<file path="src/rtl/seg_display_decoder_if.sv">
// Display bus seen by the decoder: sampled segment/select lines plus decoded results.
interface seg_display_decoder_if;
  logic [7:0]  set_Data;
  logic [4:0]  see_sel;
  logic [15:0] digits;
  logic [3:0]  digit_valid;
  logic [3:0]  dp;
  logic        frame_valid;
  logic        seg_error;
  logic        sel_error;

  // Bus driver side: drives segment/select lines, observes decoded results.
  modport master (
    output set_Data, see_sel,
    input  digits, digit_valid, dp, frame_valid, seg_error, sel_error
  );

  // Decoder side.
  modport slave (
    input  set_Data, see_sel,
    output digits, digit_valid, dp, frame_valid, seg_error, sel_error
  );
endinterface

</file>
<file path="src/rtl/seg_display_decoder.sv">
// Seven-segment bus monitor: deglitches the multiplexed bus, decodes each stable
// pattern to BCD and reports complete 4-digit frames.
module seg_display_decoder #(
  parameter int unsigned NUM_DIGITS    = 4,
  parameter int unsigned STABLE_CYCLES = 4
) (
  input logic                 clk,
  input logic                 rst,
  seg_display_decoder_if.slave bus
);

  localparam int unsigned SAMPLE_W = 13;
  localparam int unsigned CNT_W    = 8;
  localparam int unsigned NIB_W    = 4;

  logic [SAMPLE_W-1:0]   s_reg, s_reg_n, sample_c;
  logic [CNT_W-1:0]      cnt, cnt_n;
  logic                  fired, fired_n;
  logic [15:0]           digits_q, digits_n;
  logic [NUM_DIGITS-1:0] dvalid_q, dvalid_n;
  logic [NUM_DIGITS-1:0] dp_q, dp_n;
  logic [NUM_DIGITS-1:0] mask_q, mask_n, mask_set_c, oh_c;
  logic                  frame_q, frame_n;
  logic                  seg_err_q, seg_err_n;
  logic                  sel_err_q, sel_err_n;

  logic                  same_c, strobe_c, legal_c, dv_c, bad_c;
  logic [4:0]            sel_c;
  logic [7:0]            pat_c;
  logic [1:0]            idx_c;
  logic [NIB_W-1:0]      nib_c;

  assign sample_c = {bus.see_sel, bus.set_Data};
  assign same_c   = (sample_c == s_reg);
  assign sel_c    = s_reg[12:8];
  assign pat_c    = s_reg[7:0];
  // fired blocks a second strobe while the same value is held past saturation
  assign strobe_c = (cnt == CNT_W'(STABLE_CYCLES)) && !fired && (sel_c != 5'b0);
  assign legal_c  = !sel_c[4] && $onehot(sel_c[3:0]);
  // select bit 3 is digit0, bit 0 is digit3
  assign oh_c     = NUM_DIGITS'({sel_c[0], sel_c[1], sel_c[2], sel_c[3]});

  // Digit index of the captured one-hot select.
  always_comb begin
    idx_c = 2'd3;
    case (sel_c[3:0])
      4'b1000: idx_c = 2'd0;
      4'b0100: idx_c = 2'd1;
      4'b0010: idx_c = 2'd2;
      default: idx_c = 2'd3;
    endcase
  end

  // Segment pattern to BCD; blank and unknown get distinct marker nibbles.
  always_comb begin
    nib_c = 4'hE;
    dv_c  = 1'b1;
    bad_c = 1'b0;
    case (pat_c[6:0])
      7'h3F: nib_c = 4'd0;
      7'h06: nib_c = 4'd1;
      7'h5B: nib_c = 4'd2;
      7'h4F: nib_c = 4'd3;
      7'h66: nib_c = 4'd4;
      7'h6D: nib_c = 4'd5;
      7'h7D: nib_c = 4'd6;
      7'h07: nib_c = 4'd7;
      7'h7F: nib_c = 4'd8;
      7'h6F: nib_c = 4'd9;
      7'h00: begin
        nib_c = 4'hF;
        dv_c  = 1'b0;
      end
      default: begin
        nib_c = 4'hE;
        dv_c  = 1'b0;
        bad_c = 1'b1;
      end
    endcase
  end

  // Next-state: stability counter, capture, seen mask and event pulses.
  always_comb begin
    s_reg_n    = sample_c;
    cnt_n      = same_c ? ((cnt == CNT_W'(STABLE_CYCLES)) ? cnt : cnt + CNT_W'(1))
                        : CNT_W'(1);
    fired_n    = same_c && (fired || strobe_c);
    digits_n   = digits_q;
    dvalid_n   = dvalid_q;
    dp_n       = dp_q;
    mask_n     = mask_q;
    frame_n    = 1'b0;
    seg_err_n  = 1'b0;
    sel_err_n  = 1'b0;
    mask_set_c = mask_q | oh_c;
    if (strobe_c) begin
      if (!legal_c) begin
        sel_err_n = 1'b1;
      end else begin
        digits_n[{idx_c, 2'b00} +: NIB_W] = nib_c;
        dvalid_n[idx_c] = dv_c;
        dp_n[idx_c]     = pat_c[7];
        seg_err_n       = bad_c;
        if (&mask_set_c) begin
          frame_n = 1'b1;
          mask_n  = '0;
        end else begin
          mask_n = mask_set_c;
        end
      end
    end
  end

  // State and output registers; reset overrides any pending capture.
  always_ff @(posedge clk) begin
    if (rst) begin
      s_reg     <= '0;
      cnt       <= '0;
      fired     <= 1'b0;
      digits_q  <= 16'hFFFF;
      dvalid_q  <= '0;
      dp_q      <= '0;
      mask_q    <= '0;
      frame_q   <= 1'b0;
      seg_err_q <= 1'b0;
      sel_err_q <= 1'b0;
    end else begin
      s_reg     <= s_reg_n;
      cnt       <= cnt_n;
      fired     <= fired_n;
      digits_q  <= digits_n;
      dvalid_q  <= dvalid_n;
      dp_q      <= dp_n;
      mask_q    <= mask_n;
      frame_q   <= frame_n;
      seg_err_q <= seg_err_n;
      sel_err_q <= sel_err_n;
    end
  end

  assign bus.digits      = digits_q;
  assign bus.digit_valid = dvalid_q;
  assign bus.dp          = dp_q;
  assign bus.frame_valid = frame_q;
  assign bus.seg_error   = seg_err_q;
  assign bus.sel_error   = sel_err_q;

endmodule

</file>
<file path="src/flat_wrapper.sv">
// flat-port wrapper written by rule: the top's interface ports become plain ports
module seg_display_decoder_flat 
#(
  parameter int unsigned NUM_DIGITS    = 4,
  parameter int unsigned STABLE_CYCLES = 4
)
  (clk, rst, bus_set_Data, bus_see_sel, bus_digits, bus_digit_valid, bus_dp, bus_frame_valid, bus_seg_error, bus_sel_error);
  seg_display_decoder_if bus_i ();
  input logic clk;
  input logic rst;
  input wire logic [$bits(bus_i.set_Data)-1:0] bus_set_Data;
  input wire logic [$bits(bus_i.see_sel)-1:0] bus_see_sel;
  output wire logic [$bits(bus_i.digits)-1:0] bus_digits;
  output wire logic [$bits(bus_i.digit_valid)-1:0] bus_digit_valid;
  output wire logic [$bits(bus_i.dp)-1:0] bus_dp;
  output wire logic [$bits(bus_i.frame_valid)-1:0] bus_frame_valid;
  output wire logic [$bits(bus_i.seg_error)-1:0] bus_seg_error;
  output wire logic [$bits(bus_i.sel_error)-1:0] bus_sel_error;
  assign bus_i.set_Data = bus_set_Data;
  assign bus_i.see_sel = bus_see_sel;
  assign bus_digits = bus_i.digits;
  assign bus_digit_valid = bus_i.digit_valid;
  assign bus_dp = bus_i.dp;
  assign bus_frame_valid = bus_i.frame_valid;
  assign bus_seg_error = bus_i.seg_error;
  assign bus_sel_error = bus_i.sel_error;
  seg_display_decoder #(.NUM_DIGITS(NUM_DIGITS), .STABLE_CYCLES(STABLE_CYCLES)) u_core (.clk(clk), .rst(rst), .bus(bus_i));
endmodule
</file>
<file path="config.mk">
export PLATFORM = ihp-sg13g2
export DESIGN_NAME = seg_display_decoder_flat
export DESIGN_NICKNAME = d
export VERILOG_FILES = /design/src/rtl/seg_display_decoder_if.sv /design/src/rtl/seg_display_decoder.sv /design/src/flat_wrapper.sv
export SDC_FILE = /design/constraint.sdc
export NUM_CORES = 1
export LEC_CHECK = 0
export BUFFER_PORTS_ARGS = -buffer_cell sg13g2_buf_2
export CAP_MARGIN = 0
export CORE_MARGIN = 35
export CORE_UTILIZATION = 45
export CTS_CLUSTER_SIZE = 6
export DETAILED_ROUTE_END_ITERATION = 8
export PLACE_DENSITY = 0.67
export SYNTH_ARGS = -nofsm -noshare
export SYNTH_HDL_FRONTEND = slang
export SYNTH_SLANG_ARGS = --single-unit
export TNS_END_PERCENT = 30
</file>
<file path="constraint.sdc">
create_clock -name clk -period 3.6 [get_ports clk]
set_input_delay 0.72 -clock clk [delete_from_list [all_inputs] [get_ports clk]]
set_output_delay 0.72 -clock clk [all_outputs]
set_load 0.005 [all_outputs]
</file>
<file path="ihp-sg13g2_excerpts/config.mk">
# Some lines of ihp-sg13g2/config.mk
# A value set with ?= is a default, which the design's own settings replace.
export DONT_USE_CELLS += \
sg13g2_lgcp_1 \
sg13g2_sighold \
sg13g2_slgcp_1 \
sg13g2_dfrbp_2
export IO_PLACER_V ?= Metal2
export IO_PLACER_H ?= Metal3
export CORE_MARGIN ?= 17.5
export PLACE_DENSITY ?= 0.65
export MIN_ROUTING_LAYER    ?= Metal2
export MAX_ROUTING_LAYER    ?= Metal5
</file>
<file path="ihp-sg13g2_excerpts/tech.lef">
# Some lines of ihp-sg13g2/lef/sg13g2_tech.lef
LAYER Metal1
  TYPE ROUTING ;
  DIRECTION HORIZONTAL ;
  PITCH 0.42 ;
  WIDTH 0.16 ;
END Metal1
LAYER Metal2
  TYPE ROUTING ;
  DIRECTION VERTICAL ;
  PITCH 0.48 ;
  WIDTH 0.20 ;
END Metal2
LAYER Metal3
  TYPE ROUTING ;
  DIRECTION HORIZONTAL ;
  PITCH 0.42 ;
  WIDTH 0.20 ;
END Metal3
LAYER Metal4
  TYPE ROUTING ;
  DIRECTION VERTICAL ;
  PITCH 0.48 ;
  WIDTH 0.20 ;
END Metal4
LAYER Metal5
  TYPE ROUTING ;
  DIRECTION HORIZONTAL ;
  PITCH 0.42 ;
  WIDTH 0.20 ;
END Metal5
# Some lines of ihp-sg13g2/lef/sg13g2_stdcell.lef
SITE CoreSite
  CLASS CORE ;
  SIZE 0.48 BY 3.78 ;
END CoreSite
</file>
<file path="ihp-sg13g2_excerpts/setRC.tcl">
# Some lines of ihp-sg13g2/setRC.tcl
# kohm/um and pF/um, for estimates until the routed wires are extracted.
set_layer_rc -layer Metal2 -resistance 2.53519E-03 -capacitance 1.69121E-04
set_layer_rc -layer Metal3 -resistance 1.54329E-03 -capacitance 1.82832E-04
set_layer_rc -layer Metal4 -resistance 6.31424E-04 -capacitance 1.66454E-04
set_layer_rc -layer Metal5 -resistance 6.84051E-04 -capacitance 8.57431E-05
set_wire_rc -signal -resistance 2.07259E-03 -capacitance 1.73072E-04
set_wire_rc -clock -resistance 2.48603E-03 -capacitance 1.44812E-04
</file>
<file path="ihp-sg13g2_excerpts/cells.lib">
/* Excerpt of the cell library that the flow read, with its values unchanged. It holds, for a
   selection of cell families, the type with the most instances after synthesis of the first run. It
   also covers part of the worst setup path after synthesis of the first run. Some of that path's
   arcs have their delay table, in full. Of an arc's conditions, only those that set its delay on
   the path are kept. The other tables are samples, cut to their first index points. Everything else
   is left out. */
/* ihp-sg13g2/lib/sg13g2_stdcell_typ_1p20V_25C.lib */
library (sg13g2_stdcell_typ_1p20V_25C) {
  delay_model : table_lookup;
  capacitive_load_unit (1,pf);
  leakage_power_unit : "1pW";
  time_unit : "1ns";
  voltage_unit : "1V";
  nom_temperature : 25;
  nom_voltage : 1.2;
  operating_conditions (sg13g2_stdcell_typ_1p20V_25C) {
    process : 1;
    temperature : 25;
    voltage : 1.2;
  }
  power_lut_template (POWER_7x7ds1) {
    variable_1 : input_transition_time;
    variable_2 : total_output_net_capacitance;
  }
  lu_table_template (TIMING_DELAY_7x7ds1) {
    variable_1 : input_net_transition;
    variable_2 : total_output_net_capacitance;
  }
  power_lut_template (passive_POWER_7x1ds1) {
    variable_1 : input_transition_time;
  }
  cell (sg13g2_a21oi_1) {
    area : 9.072;
    cell_leakage_power : 114.477;
    pin (Y) {
      direction : "output";
      function : "!((A1*A2)+B1)";
      max_capacitance : 0.3;
    }
    pin (A1) {
      direction : "input";
      capacitance : 0.00301392;
      rise_capacitance : 0.00298592;
      fall_capacitance : 0.00304192;
    }
    pin (A2) {
      direction : "input";
      capacitance : 0.00304949;
      rise_capacitance : 0.00309582;
      fall_capacitance : 0.00300316;
    }
    pin (B1) {
      direction : "input";
      capacitance : 0.00287829;
      rise_capacitance : 0.0029488;
      fall_capacitance : 0.00280779;
    }
  }
  cell (sg13g2_dfrbpq_1) {
    area : 48.9888;
    cell_leakage_power : 510.516;
    pin (Q) {
      direction : "output";
      function : "IQ";
      max_capacitance : 0.3;
    }
    pin (CLK) {
      direction : "input";
      capacitance : 0.00276968;
      rise_capacitance : 0.00296935;
      fall_capacitance : 0.00253673;
      internal_power () {
        rise_power (passive_POWER_7x1ds1) {
          index_1 ("0.0186, 0.0966");
          values ( \
            "0.0110468, 0.0106605" \
          );
        }
      }
    }
    pin (D) {
      direction : "input";
      capacitance : 0.00141962;
      rise_capacitance : 0.00140953;
      fall_capacitance : 0.00142972;
    }
    pin (RESET_B) {
      direction : "input";
      capacitance : 0.00508666;
      rise_capacitance : 0.00509659;
      fall_capacitance : 0.00507838;
    }
    ff (IQ,IQN) {
      clear : "RESET_B'";
      clocked_on : "CLK";
      next_state : "D";
    }
  }
  cell (sg13g2_nand2_1) {
    area : 7.2576;
    cell_leakage_power : 81.2456;
    pin (Y) {
      direction : "output";
      function : "!(A*B)";
      max_capacitance : 0.3;
    }
    pin (A) {
      direction : "input";
      capacitance : 0.00288593;
      rise_capacitance : 0.00292764;
      fall_capacitance : 0.00284422;
    }
    pin (B) {
      direction : "input";
      capacitance : 0.00297812;
      rise_capacitance : 0.00309603;
      fall_capacitance : 0.0028602;
    }
  }
  cell (sg13g2_nor2_1) {
    area : 7.2576;
    cell_leakage_power : 82.9235;
    pin (Y) {
      direction : "output";
      function : "!(A+B)";
      max_capacitance : 0.3;
      internal_power () {
        related_pin : "B";
        rise_power (POWER_7x7ds1) {
          index_1 ("0.0186, 0.0966");
          index_2 ("0.001, 0.0234");
          values ( \
            "0.00214703, 0.00254861", \
            "0.00206685, 0.00230515" \
          );
        }
      }
    }
    pin (A) {
      direction : "input";
      capacitance : 0.00304068;
      rise_capacitance : 0.00301218;
      fall_capacitance : 0.00306918;
    }
    pin (B) {
      direction : "input";
      capacitance : 0.00291906;
      rise_capacitance : 0.00299277;
      fall_capacitance : 0.00284534;
    }
  }
  cell (sg13g2_nor4_2) {
    area : 21.7728;
    pin (Y) {
      direction : "output";
      function : "!(A+B+C+D)";
      max_capacitance : 0.6;
      timing () {
        related_pin : "A";
        timing_sense : negative_unate;
        timing_type : combinational;
        cell_rise (TIMING_DELAY_7x7ds1) {
          index_1 ("0.0186, 0.0966, 0.174, 0.3294, 0.6408, 1.263, 2.5074");
          index_2 ("0.001, 0.0468, 0.078, 0.1296, 0.216, 0.36, 0.6");
          values ( \
            "0.111204, 0.386114, 0.570494, 0.875226, 1.38517, 2.23498, 3.65122", \
            "0.13666, 0.41212, 0.597162, 0.9026, 1.41326, 2.26325, 3.67965", \
            "0.153314, 0.431654, 0.616906, 0.92241, 1.43355, 2.28362, 3.69974", \
            "0.175937, 0.465974, 0.651832, 0.95763, 1.47227, 2.31937, 3.73643", \
            "0.202236, 0.523651, 0.715443, 1.02435, 1.53574, 2.3867, 3.80406", \
            "0.226634, 0.61119, 0.819002, 1.14323, 1.66535, 2.51877, 3.93516", \
            "0.251214, 0.738489, 0.981652, 1.3404, 1.89618, 2.77534, 4.20275" \
          );
        }
      }
    }
    pin (A) {
      direction : "input";
      capacitance : 0.00575888;
      rise_capacitance : 0.00569235;
      fall_capacitance : 0.0058254;
    }
    pin (B) {
      direction : "input";
      capacitance : 0.00571716;
      rise_capacitance : 0.00569981;
      fall_capacitance : 0.0057345;
    }
    pin (C) {
      direction : "input";
      capacitance : 0.00567206;
      rise_capacitance : 0.00570015;
      fall_capacitance : 0.00564397;
    }
    pin (D) {
      direction : "input";
      capacitance : 0.00553397;
      rise_capacitance : 0.00571868;
      fall_capacitance : 0.00534926;
    }
  }
  cell (sg13g2_xor2_1) {
    area : 14.5152;
    pin (X) {
      direction : "output";
      function : "(A^B)";
      max_capacitance : 0.3;
      timing () {
        related_pin : "B";
        timing_sense : positive_unate;
        timing_type : combinational;
        when : "!A";
        cell_fall (TIMING_DELAY_7x7ds1) {
          index_1 ("0.0186, 0.0966, 0.174, 0.3294, 0.6408, 1.263, 2.5074");
          index_2 ("0.001, 0.0234, 0.039, 0.0648, 0.108, 0.18, 0.3");
          values ( \
            "0.0809645, 0.141876, 0.177067, 0.234528, 0.330408, 0.490294, 0.756544", \
            "0.112178, 0.174534, 0.210026, 0.267472, 0.363279, 0.522967, 0.78912", \
            "0.133433, 0.197358, 0.233275, 0.290774, 0.386687, 0.546587, 0.812502", \
            "0.163567, 0.230612, 0.266597, 0.324382, 0.420676, 0.5805, 0.846538", \
            "0.203263, 0.277128, 0.313833, 0.37142, 0.467291, 0.6271, 0.893498", \
            "0.253888, 0.337879, 0.376417, 0.43392, 0.530161, 0.689753, 0.955462", \
            "0.313236, 0.417072, 0.460775, 0.52154, 0.618794, 0.779204, 1.04564" \
          );
        }
      }
    }
    pin (A) {
      direction : "input";
      capacitance : 0.00574527;
      rise_capacitance : 0.00581365;
      fall_capacitance : 0.00567688;
    }
    pin (B) {
      direction : "input";
      capacitance : 0.00513561;
      rise_capacitance : 0.00521677;
      fall_capacitance : 0.00505445;
    }
  }
}
</file>
**Use of the excerpt's cells after synthesis of the first run**

Instances and area:

| cell type | count | total area (um^2) |
|---|---|---|
| dfrbpq_1 | 53 | 2,596.4 |
| nor2_1 | 29 | 210.5 |
| nand2_1 | 25 | 181.4 |
| a21oi_1 | 23 | 208.7 |
| xor2_1 | 10 | 145.2 |
| nor4_2 | 3 | 65.3 |
| other types (27) | 131 | 1,331.7 |
| all cells | 274 | 4,739.2 |

**Worst setup path after synthesis of the first run, arc by arc**

Ideal clock, no wire load.

- Path kind: in2reg
- Input arrival: 0.7200 ns

Arc by arc:

| cell type | pins | edges | input slew (ns) | fanout | load (pF) | arc delay (ns) |
|---|---|---|---|---|---|---|
| xor2_1 | B -> X | fall -> fall | 0.0000 | 1 | 0.0058 | 0.0866 |
| nor4_2 | A -> Y | fall -> rise | 0.0637 | 1 | 0.0031 | 0.1387 |
| nand4_1 | D -> Y | rise -> fall | 0.0923 | 1 | 0.0058 | 0.1464 |
| nor4_2 | A -> Y | fall -> rise | 0.1060 | 3 | 0.0092 | 0.1880 |
| nand3_1 | C -> Y | rise -> fall | 0.1416 | 5 | 0.0154 | 0.1865 |
| nor2_1 | A -> Y | fall -> rise | 0.1536 | 1 | 0.0014 | 0.0778 |

- Arrival time: 1.5439 ns
- Data required time: 3.4756 ns
- Path slack: 1.9317 ns

==> results of run 1 <==
-- where the power goes --
group	internal, mW	switching [mW]
combinational	0.0200	0.0290
sequential	0.774	0.00910
clock	0.0948	0.126
total	0.889	0.164
-- worst max path at each step --
stage / depth (start not counted) / slack [ns] / endpoint
final: 7 / 1.93 / u_core.cnt[5]
after CTS: 7 / 1.91 / u_core.bus.digit_valid[1]
after detailed placement: 7 / 1.66 / u_core.cnt[5]
after global routing: 7 / 1.78 / u_core.bus.digit_valid[1]
after global placement: 7 / 1.73 / u_core.cnt[7]
after floorplan: 6 / 1.93 / u_core.cnt[3]
-- layer usage --
metal | wire [um] | track usage | part of all wire | vias to the layer above
Metal1 | - | - | - | 1114
Metal2 | 4680 | 0.0994 | 0.54 | 872
Metal3 | 3950 | 0.0672 | 0.45 | 23
Metal4 | 46 | 0 | 0.0053 | 4
Metal5 | 8 | 0 | 0.00092 | -
-- cell type report --
cell class | count | area share
Multi-Input combinational cell | 201 | 0.352
Clock buffer | 9 | 0.0233
Clock inverter | 3 | 0.00292
Timing Repair Buffer | 52 | 0.0807
Inverter | 9 | 0.00875
Tie cell | 53 | 0.0687
Sequential cell | 53 | 0.464
-- stage by stage --
step / util / area [um^2] / power, mW
after floorplan: - / 5120 / 0.828
after global placement: 0.543 / 5450 / 0.841
after detailed placement: 0.543 / 5450 / 0.842
after CTS: 0.557 / 5600 / 1.06
after global routing: 0.557 / 5600 / 1.09
final: 0.557 / 5600 / 1.05
-- worst max-delay path: cells and delay by family --
kind	cells	cell delay, ns
xor+xnor	1	0.10
buf+inv	1	0.06
simple gates	5	0.91
-- kinds of logic after synthesis --
logic type,synth area share
multiplexers,0.0115
XOR/XNOR,0.0674
AO/OA/AOI/OAI,0.0697
buffers and inverters,0.0348
other,0.00153
flip-flops,0.548
AND/OR/NAND/NOR,0.267
-- cell usage after synthesis --
master,instances,share of area
nor2b_1,19,0.036
xnor2_1,12,0.037
nor2_2,1,0.0023
a21oi_1,23,0.044
nand2_1,25,0.038
nand4_1,7,0.016
nand2b_1,13,0.025
nor2_1,29,0.044
buf_8,2,0.010
nor4_2,3,0.014
xor2_1,10,0.031
and3_2,1,0.0027
dfrbpq_1,53,0.55
or4_1,1,0.0031
a22oi_1,1,0.0023
nand3b_1,2,0.0054
a21oi_2,1,0.0031
nand2_2,1,0.0023
tiehi,1,0.0015
nor3_1,9,0.017
mux2_1,3,0.011
nor4_1,3,0.0069
a221oi_1,1,0.0031
o21ai_1,9,0.017
and4_1,1,0.0031
inv_1,9,0.010
and2_1,7,0.013
buf_2,2,0.0038
or2_1,2,0.0038
or3_1,1,0.0027
nand3_1,16,0.031
buf_1,5,0.0077
buf_4,1,0.0031
==> flow_metrics.tcl, run 1 <==
set metrics [dict create \
    seq_area_um2 2600 \
    cp_common_cell "nor4_2" \
    worst_slack_ns 1.93 \
    syn_inst 274 \
    avgRoutedWirePerCell_um 22.9 \
    worstSetupStartpointType "input port" \
    wl_um 8680 \
    r2r_end "u_core.bus.digit_valid[1]" \
    grt_max_degree 9 \
    finClkSkew_ns 0.00661 \
    r2r_start "u_core.cnt[4]" \
    cts_made_buffers 9 \
    cp_slowest_cell "nand3_1" \
    ir_worst_vdd_mv 1.63 \
    taps 0 \
    first_pass_iters 4 \
    clkSlewWorstSetupHoldPaths_ns 0.05 \
    leakagePower_nw 300 \
    cpPeakStageDelay_ns 0.26 \
    dpl.hpwl_um 7020 \
    drtIter0Drc 76 \
    layout.nets 394 \
    final_cell_mix "dfrbpq_1, tiehi, buf_2" \
    fin_crit_ns 1.67 \
    yosysSeqAreaShare 0.548 \
    cp-startpoint "bus_see_sel[0]" \
    track_usage 0.0408 \
    dieArea_um2 29800 \
    min-delay-start "u_core.mask_q[2]" \
    drc_errors 0 \
    dpl_worst_slack_ns 1.66 \
    tightestPinTransition_ns 0.478 \
    grt_first_pass_wirelength_um 13400 \
    antenna_found_initial 0 \
    synth_seq_cells 53 \
    syn_area_um2 4740 \
    clockBufferDepth 2 \
    diodes 0 \
    relSlewSlack 0.809 \
    yosysWarnings 1 \
    clock-root-buffer "buf_4" \
    post_cts_resize_count 0 \
    r2r_cells 7 \
    crit_chain "buf_2 > xor2_1 > nor4_2 > nand4_1 > nor4_2 > nand3_1 > nor2_1" \
    rsz0062_at_grt "no" \
    vias 2013 \
    clock_sinks 53 \
    synth_area_per_cell_um2 17.3 \
    largest_register_ff_count 16 \
    routed_via_density 5.30 \
    hold-path-endpoint "u_core.mask_q[2]" \
    synth_cell_types 33 \
    n_fill_cell 575 \
    overflow 0 \
    timing.final.crit_share 0.465 \
    hp-class "flop to flop" \
    finalSetupViolCount 0 \
    holdPathStages 2 \
    detail-route-antenna-nets 0 \
    hold_buffers 0 \
    ios 42 \
    end_kind "flop" \
    worstPathRequired_ns 3.71 \
    worstPathArrival_ns 1.78 \
    h-tree-depth 3 \
    fmax_mhz 597 \
    grt_pass1_vias 2096 \
    die_h_um 173 \
    drive_gt1_frac 0.150 \
    num_rows 26 \
    power_density_nw_per_um2 188 \
    core_um2 10000 \
    hold_viol 0 \
    gp_congestion 0.504 \
    placed_cells 368 \
    start_util 0.472 \
    drv_fanout 0 \
    critPathMaxFanout 5 \
    status "completed" \
    cts_setup_buffers 0 \
    clk_latency_ns 0.24 \
    drv_cap 0 \
    die_width_um 173 \
    hold_slack_ns 0.287 \
    setup_tns_ns 0 \
    cts_tree "done" \
    r2r_slack_ns 1.94 \
    final_max_slew_viol_count 0 \
    multiInputGateArea_um2 1970 \
    port_buffers 41 \
    area_growth_pct 18.1 \
    layout.cells.non_filler 380 \
    crit_type "input port to flop" \
]
(Power assumes the default switching activity.)
==> run 2, diff against run 1 <==
--- a/config.mk
+++ b/config.mk
@@ -5,13 +5,14 @@
 export SDC_FILE = /design/constraint.sdc
 export NUM_CORES = 1
 export LEC_CHECK = 0
+export ABC_AREA = 1
 export BUFFER_PORTS_ARGS = -buffer_cell sg13g2_buf_2
 export CAP_MARGIN = 0
 export CORE_MARGIN = 35
 export CORE_UTILIZATION = 45
 export CTS_CLUSTER_SIZE = 6
 export DETAILED_ROUTE_END_ITERATION = 8
-export PLACE_DENSITY = 0.67
+export PLACE_DENSITY = 0.69
 export SYNTH_ARGS = -nofsm -noshare
 export SYNTH_HDL_FRONTEND = slang
 export SYNTH_SLANG_ARGS = --single-unit
==> constraint.sdc (replaced) <==
create_clock -name clk -period 1.49 [get_ports clk]
set_input_delay 0.298 -clock clk [delete_from_list [all_inputs] [get_ports clk]]
set_output_delay 0.298 -clock clk [all_outputs]
set_load 0.005 [all_outputs]
==> run 2 against run 1 <==
Against the previous run: via count grew 13%; critical path depth grew 3; sequential cell count is the same; count of clock-buffer cells in the layout is the same; register-to-register slack lost 1.8 ns; synthesized area grew 7.4%; largest cell class unchanged; design area grew 7.0%; total power grew 140%; sequential power grew 140%.
==> flow_metrics.tcl, run 2 <==
set metrics [dict create \
    drv_fanout 0 \
    final_common_cell "nand2_1" \
    power.share.clock 0.209 \
    final_max_slew_viol_count 0 \
    status "completed" \
    drive_gt1_frac 0.153 \
    placed_cells 452 \
    largest_register_ff_count 16 \
    clockBufferDepth 2 \
    grt_first_pass_wirelength_um 14600 \
    clock_sinks 53 \
    worstSetupStartpointType "flop" \
    syn_inst 355 \
    end_kind "flop" \
    r2r_start "u_core.s_reg[10]" \
    ios 42 \
    post_cts_resize_count 0 \
    syn_area_um2 5090 \
    r2r_cells 10 \
    rsz0062_at_grt "no" \
    stdcell_area_um2 5990 \
    yosys.cell_count.top_type "nand2_1" \
    yosysSeqAreaShare 0.510 \
    yosysWarnings 1 \
    dieArea_um2 31100 \
    h-tree-depth 3 \
    power_frac_seq 0.741 \
    drc_errors 0 \
    hp-class "input port to flop" \
    relSlewSlack 0.884 \
    setup_tns_ns 0 \
    area_growth_pct 17.7 \
    comb_power_share 0.050 \
    netlist_top_cells_count "nand2_1, nor2_1, dfrbpq_1" \
    wl_metal3_um 4110 \
    switching_share 0.157 \
    dpl.hpwl_um 7600 \
    power_density_nw_per_um2 425 \
    final_cell_mix "nand2_1, nor2_1, dfrbpq_1, tiehi, buf_2" \
    finalSetupViolCount 0 \
    num_rows 27 \
    finalCoreUtilization 0.554 \
    cp-startpoint "u_core.s_reg[10]" \
    cp-endpoint "u_core.mask_q[2]" \
    crit_type "flop to flop" \
    leakagePower_nw 316 \
    start_util 0.470 \
    clock-root-buffer "buf_4" \
    layout.nets 478 \
    synth_top_flop_cell "dfrbpq_1" \
    die_h_um 176 \
    synth_top_area_cell "dfrbpq_1" \
    first_pass_iters 4 \
    clkSlewWorstSetupHoldPaths_ns 0.05 \
    wl_um 9190 \
    clk_latency_ns 0.24 \
    cts_tree "done" \
    gp_congestion 0.486 \
    finClkSkew_ns 0.00696 \
    avgRoutedWirePerCell_um 19.8 \
    layout.cells.non_filler 464 \
    hold_buffers 0 \
    port_buffers 41 \
    drtIter0Drc 79 \
    ys_top_cells_by_area "dfrbpq_1, nand2_1, nor2_1, inv_1, nand3_1" \
    die_width_um 176 \
    n_fill_cell 658 \
    r2r_slack_ns 0.15 \
    routedLengthmetal2_um 4990 \
    core_um2 10800 \
    routed_via_density 4.91 \
    diodes 0 \
    synth_cell_types 25 \
    power_switching_uw 400 \
    r2r_end "u_core.mask_q[2]" \
    cts_setup_buffers 0 \
    wl_metal4_um 88 \
    drv_cap 0 \
    antenna_found_initial 0 \
    worstPathRequired_ns 1.59 \
    ir_worst_vdd_mv 4.26 \
    detail-route-antenna-nets 0 \
    worstPathArrival_ns 1.43 \
    vias 2276 \
    grt_pass1_vias 2340 \
    hold_viol 0 \
    synth_seq_cells 53 \
    worst_slack_ns 0.155 \
    cts_made_buffers 9 \
    overflow 0 \
    track_usage 0.0414 \
    tightestPinTransition_ns 0.292 \
    synth_area_per_cell_um2 14.3 \
    timing.final.crit_share 0.896 \
    dpl_worst_slack_ns 0.168 \
    fmax_mhz 749 \
    critPathMaxFanout 6 \
    taps 0 \
    synth_top_area_share 0.510 \
    dpl_cell_area_um2 5850 \
    p_int_mw 2.15 \
    grt_max_degree 9 \
    fin_crit_ns 1.34 \
]
run 2: changes by cell type in the layout (fill, tap and decap cells not counted), moves of 5 or more:
cell / before / now
nand2_1: 25 / 84
nor2_1: 29 / 58
inv_1: 12 / 37
nand2b_1: 13 / 2
a21oi_1: 23 / 13
nor2_2: 1 / 11
nor3_1: 9 / 16
o21ai_1: 9 / 3
xor2_1: 10 / 4
and2_1: 7 / 2
run 2: stage by stage:
step	hold slack (ns)	total power, mW
finish	0.216	2.55
global route	0.187	2.64
CTS	0.202	2.57
detailed placement	0.266	2.04
global placement	0.270	2.04
floorplan	0.239	2.00
run 2: power by group through the flow:
stage	Combinational, mW	Sequential (mW)	Clock, mW
after floorplan	0.0910	1.91	0
after global placement	0.124	1.91	0
after detailed placement	0.126	1.91	0
after CTS	0.126	1.89	0.557
after global routing	0.145	1.89	0.605
final	0.127	1.89	0.532
run 2: how the worst min path moves through the flow:
stage,from,to,cells past startpoint
after detailed placement,u_core.fired,u_core.bus.sel_error,1
after global placement,u_core.fired,u_core.bus.sel_error,1
after CTS,bus_set_Data[0],u_core.s_reg[0],2
after global routing,bus_set_Data[2],u_core.s_reg[2],2
final,bus_set_Data[2],u_core.s_reg[2],2
after floorplan,u_core.fired,u_core.bus.sel_error,1
run 2: routing by layer:
layer | global-route usage | vias up | share of wire
Metal2 | 0.100 | 953 | 0.54
Metal5 | 0 | - | 0
Metal3 | 0.0685 | 18 | 0.45
Metal1 | - | 1305 | -
Metal4 | 0 | 0 | 0.0096
run 2: logic make-up (layout without fill, tap and decap cells):
kind of cell | count (synthesis) | in the layout | synth area share
AO/OA/AOI/OAI | 16 | 16 | 0.0285
XOR/XNOR | 16 | 16 | 0.0456
buffers and inverters | 47 | 104 | 0.0602
flip-flops | 53 | 53 | 0.510
other | 1 | 53 | 0.00143
AND/OR/NAND/NOR | 222 | 222 | 0.354
run 2: worst max-delay path, stage by stage (launching register included):
cell and delay [ns]:
dfrbpq_1 0.25, nor2_2 0.12, nand2_2 0.12, nand2_2 0.06, nor2_2 0.04, nor2_2 0.11
nand2_2 0.15, buf_1 0.18, inv_4 0.05, nor2_1 0.04, nor3_1 0.09
run 2: cell type report:
type                    count  area [um^2]  share of cell area
repair buffers             54          466              0.0778
inverters                  38          218              0.0363
flip-flops and latches     53         2600               0.433
tie cells                  53          385              0.0642
clock buffers               9          131              0.0218
clock inverters             3         16.3             0.00272
multi-input cells         254         2180               0.364
==> run 3, diff against run 2 <==
--- a/config.mk
+++ b/config.mk
@@ -12,7 +12,10 @@
 export CORE_UTILIZATION = 45
 export CTS_CLUSTER_SIZE = 6
 export DETAILED_ROUTE_END_ITERATION = 8
+export GPL_TIMING_DRIVEN = 0
 export PLACE_DENSITY = 0.69
+export RECOVER_POWER = 100
+export SETUP_SLACK_MARGIN = 0.4
 export SYNTH_ARGS = -nofsm -noshare
 export SYNTH_HDL_FRONTEND = slang
 export SYNTH_SLANG_ARGS = --single-unit
==> run 3 against run 2 <==
Against the previous run: hold slack improved by 0.0059 ns; largest power group unchanged; setup slack improved by 0.053 ns; global-route usage increased by 0.30 points; critical path type unchanged; via count increased by 6.9%; combinational power increased by 20%.
==> flow_metrics.tcl, run 3 (synthesis results as in run 2) <==
set metrics [dict create \
    rsz0062_at_grt "yes" \
    port_buffers 41 \
    status "completed" \
    cp-endpoint "u_core.bus.digits[5]" \
    leakagePower_nw 296 \
    r2r_start "u_core.s_reg[11]" \
    num_rows 27 \
    clock-root-buffer "buf_4" \
    hold_viol 0 \
    finalPower_mw 2.58 \
    clkSlewWorstSetupHoldPaths_ns 0.06 \
    crit_type "flop to flop" \
    switching_share 0.160 \
    largest_register_ff_count 16 \
    cts_tree "done" \
    fmax_mhz 780 \
    timing.final.crit_share 0.861 \
    power_frac_seq 0.733 \
    worstPathRequired_ns 1.60 \
    ios 42 \
    finClkSkew_ns 0.00992 \
    power.share.clock 0.208 \
    area_growth_pct 25.0 \
    first_pass_iters 4 \
    r2r_cells 12 \
    clockBufferDepth 2 \
    r2r_end "u_core.bus.digits[5]" \
    finalSetupViolCount 0 \
    vias 2432 \
    p_int_mw 2.16 \
    drv_cap 0 \
    comb_power_share 0.059 \
    taps 0 \
    layout.nets 507 \
    final_max_slew_viol_count 0 \
    routed_via_density 4.93 \
    hold_buffers 0 \
    power_switching_uw 413 \
    clk_latency_ns 0.24 \
    dpl.hpwl_um 7580 \
    cts_made_buffers 9 \
    ir_worst_vdd_mv 6.64 \
    setup_tns_ns 0 \
    tightestPinTransition_ns 0.318 \
    overflow 0 \
    track_usage 0.0444 \
    antenna_found_initial 0 \
    core_um2 10800 \
    die_width_um 176 \
    hp-class "input port to flop" \
    drtIter0Drc 140 \
    fin_crit_ns 1.28 \
    die_h_um 176 \
    h-tree-depth 3 \
    worstSetupStartpointType "flop" \
    cp-startpoint "u_core.s_reg[11]" \
    grt_pass1_vias 2481 \
    worstPathArrival_ns 1.39 \
    power_density_nw_per_um2 405 \
    hold_slack_ns 0.222 \
    final_common_cell "nand2_1" \
    gp_congestion 0.486 \
    end_kind "flop" \
    diodes 0 \
    critPathMaxFanout 4 \
    dieArea_um2 31100 \
    r2r_slack_ns 0.21 \
    final_cell_mix "nand2_1, buf_1, nor2_1" \
    drc_errors 0 \
    clock_sinks 53 \
    start_util 0.470 \
    detail-route-antenna-nets 0 \
    wl_um 9830 \
    drv_fanout 0 \
    n_fill_cell 652 \
    relSlewSlack 0.873 \
    avgRoutedWirePerCell_um 19.9 \
    grt_first_pass_wirelength_um 15600 \
    drive_gt1_frac 0.162 \
    grt_max_degree 9 \
]
[run 3: power by group through the flow]
stage | clock network (mW) | registers (mW) | logic (mW)
floorplan | 0 | 1.91 | 0.0910
global placement | 0 | 1.91 | 0.122
detailed placement | 0 | 1.91 | 0.127
CTS | 0.561 | 1.89 | 0.144
global route | 0.610 | 1.89 | 0.171
finish | 0.535 | 1.89 | 0.152
[run 3: routing by layer]
metal | wire length (um) | global-route usage | part of all wire | up-vias
Metal1 | - | - | - | 1364
Metal2 | 5330 | 0.111 | 0.54 | 1031
Metal4 | 278 | 0.00141 | 0.028 | 0
Metal3 | 4220 | 0.0694 | 0.43 | 37
Metal5 | 0 | 0 | 0 | -
[run 3: critical path: stages, from the launching register on]
cell,delay [ns]
dfrbpq_1,0.24
inv_1,0.06
nor2_2,0.05
nand2_2,0.06
nand2_2,0.04
nor2_2,0.03
nor2_1,0.15
nand2_2,0.11
buf_8,0.10
buf_1,0.09
nor2_2,0.10
nand2_1,0.07
nand3_1,0.04
[run 3: final cells by class]
| class | instances | area, um^2 | area share |
|---|---|---|---|
| multi-input combinational | 254 | 2260 | 0.354 |
| buffer | 9 | 120 | 0.0188 |
| tie | 53 | 385 | 0.0605 |
| sequential | 53 | 2610 | 0.411 |
| inverter | 38 | 218 | 0.0342 |
| clock inverter | 3 | 16.3 | 0.00257 |
| clock buffer | 9 | 131 | 0.0205 |
| timing repair buffer | 74 | 626 | 0.0984 |
[run 3: worst min-delay path by stage]
| stage | startpoint | to | slack, ns | cells after the start |
|---|---|---|---|---|
| global route | bus_set_Data[3] | u_core.s_reg[3] | 0.19 | 2 |
| CTS | bus_set_Data[0] | u_core.s_reg[0] | 0.20 | 2 |
| detailed placement | u_core.fired | u_core.bus.sel_error | 0.28 | 1 |
| finish | bus_set_Data[0] | u_core.s_reg[0] | 0.22 | 2 |
| floorplan | u_core.fired | u_core.bus.sel_error | 0.24 | 1 |
| global placement | u_core.fired | u_core.bus.sel_error | 0.26 | 1 |
[run 3: timing repair]
item,4_1_cts,5_1_grt
endpoints found under the setup margin,38,39
pin swaps,16,13
setup buffers,23,4
resized for setup,39,14
[run 3: stage by stage]
stage / std cells / utilization / setup WS, ns / cell area, um^2
6_report: 493 / 0.588 / 0.208 / 6360
5_1_grt: 493 / 0.588 / 0.111 / 6360
4_1_cts: 489 / 0.588 / 0.362 / 6370
3_5_place_dp: 454 / 0.543 / 0.0491 / 5880
3_3_place_gp: 448 / 0.539 / 0.157 / 5840
2_1_floorplan: 407 / - / 0.458 / 5470
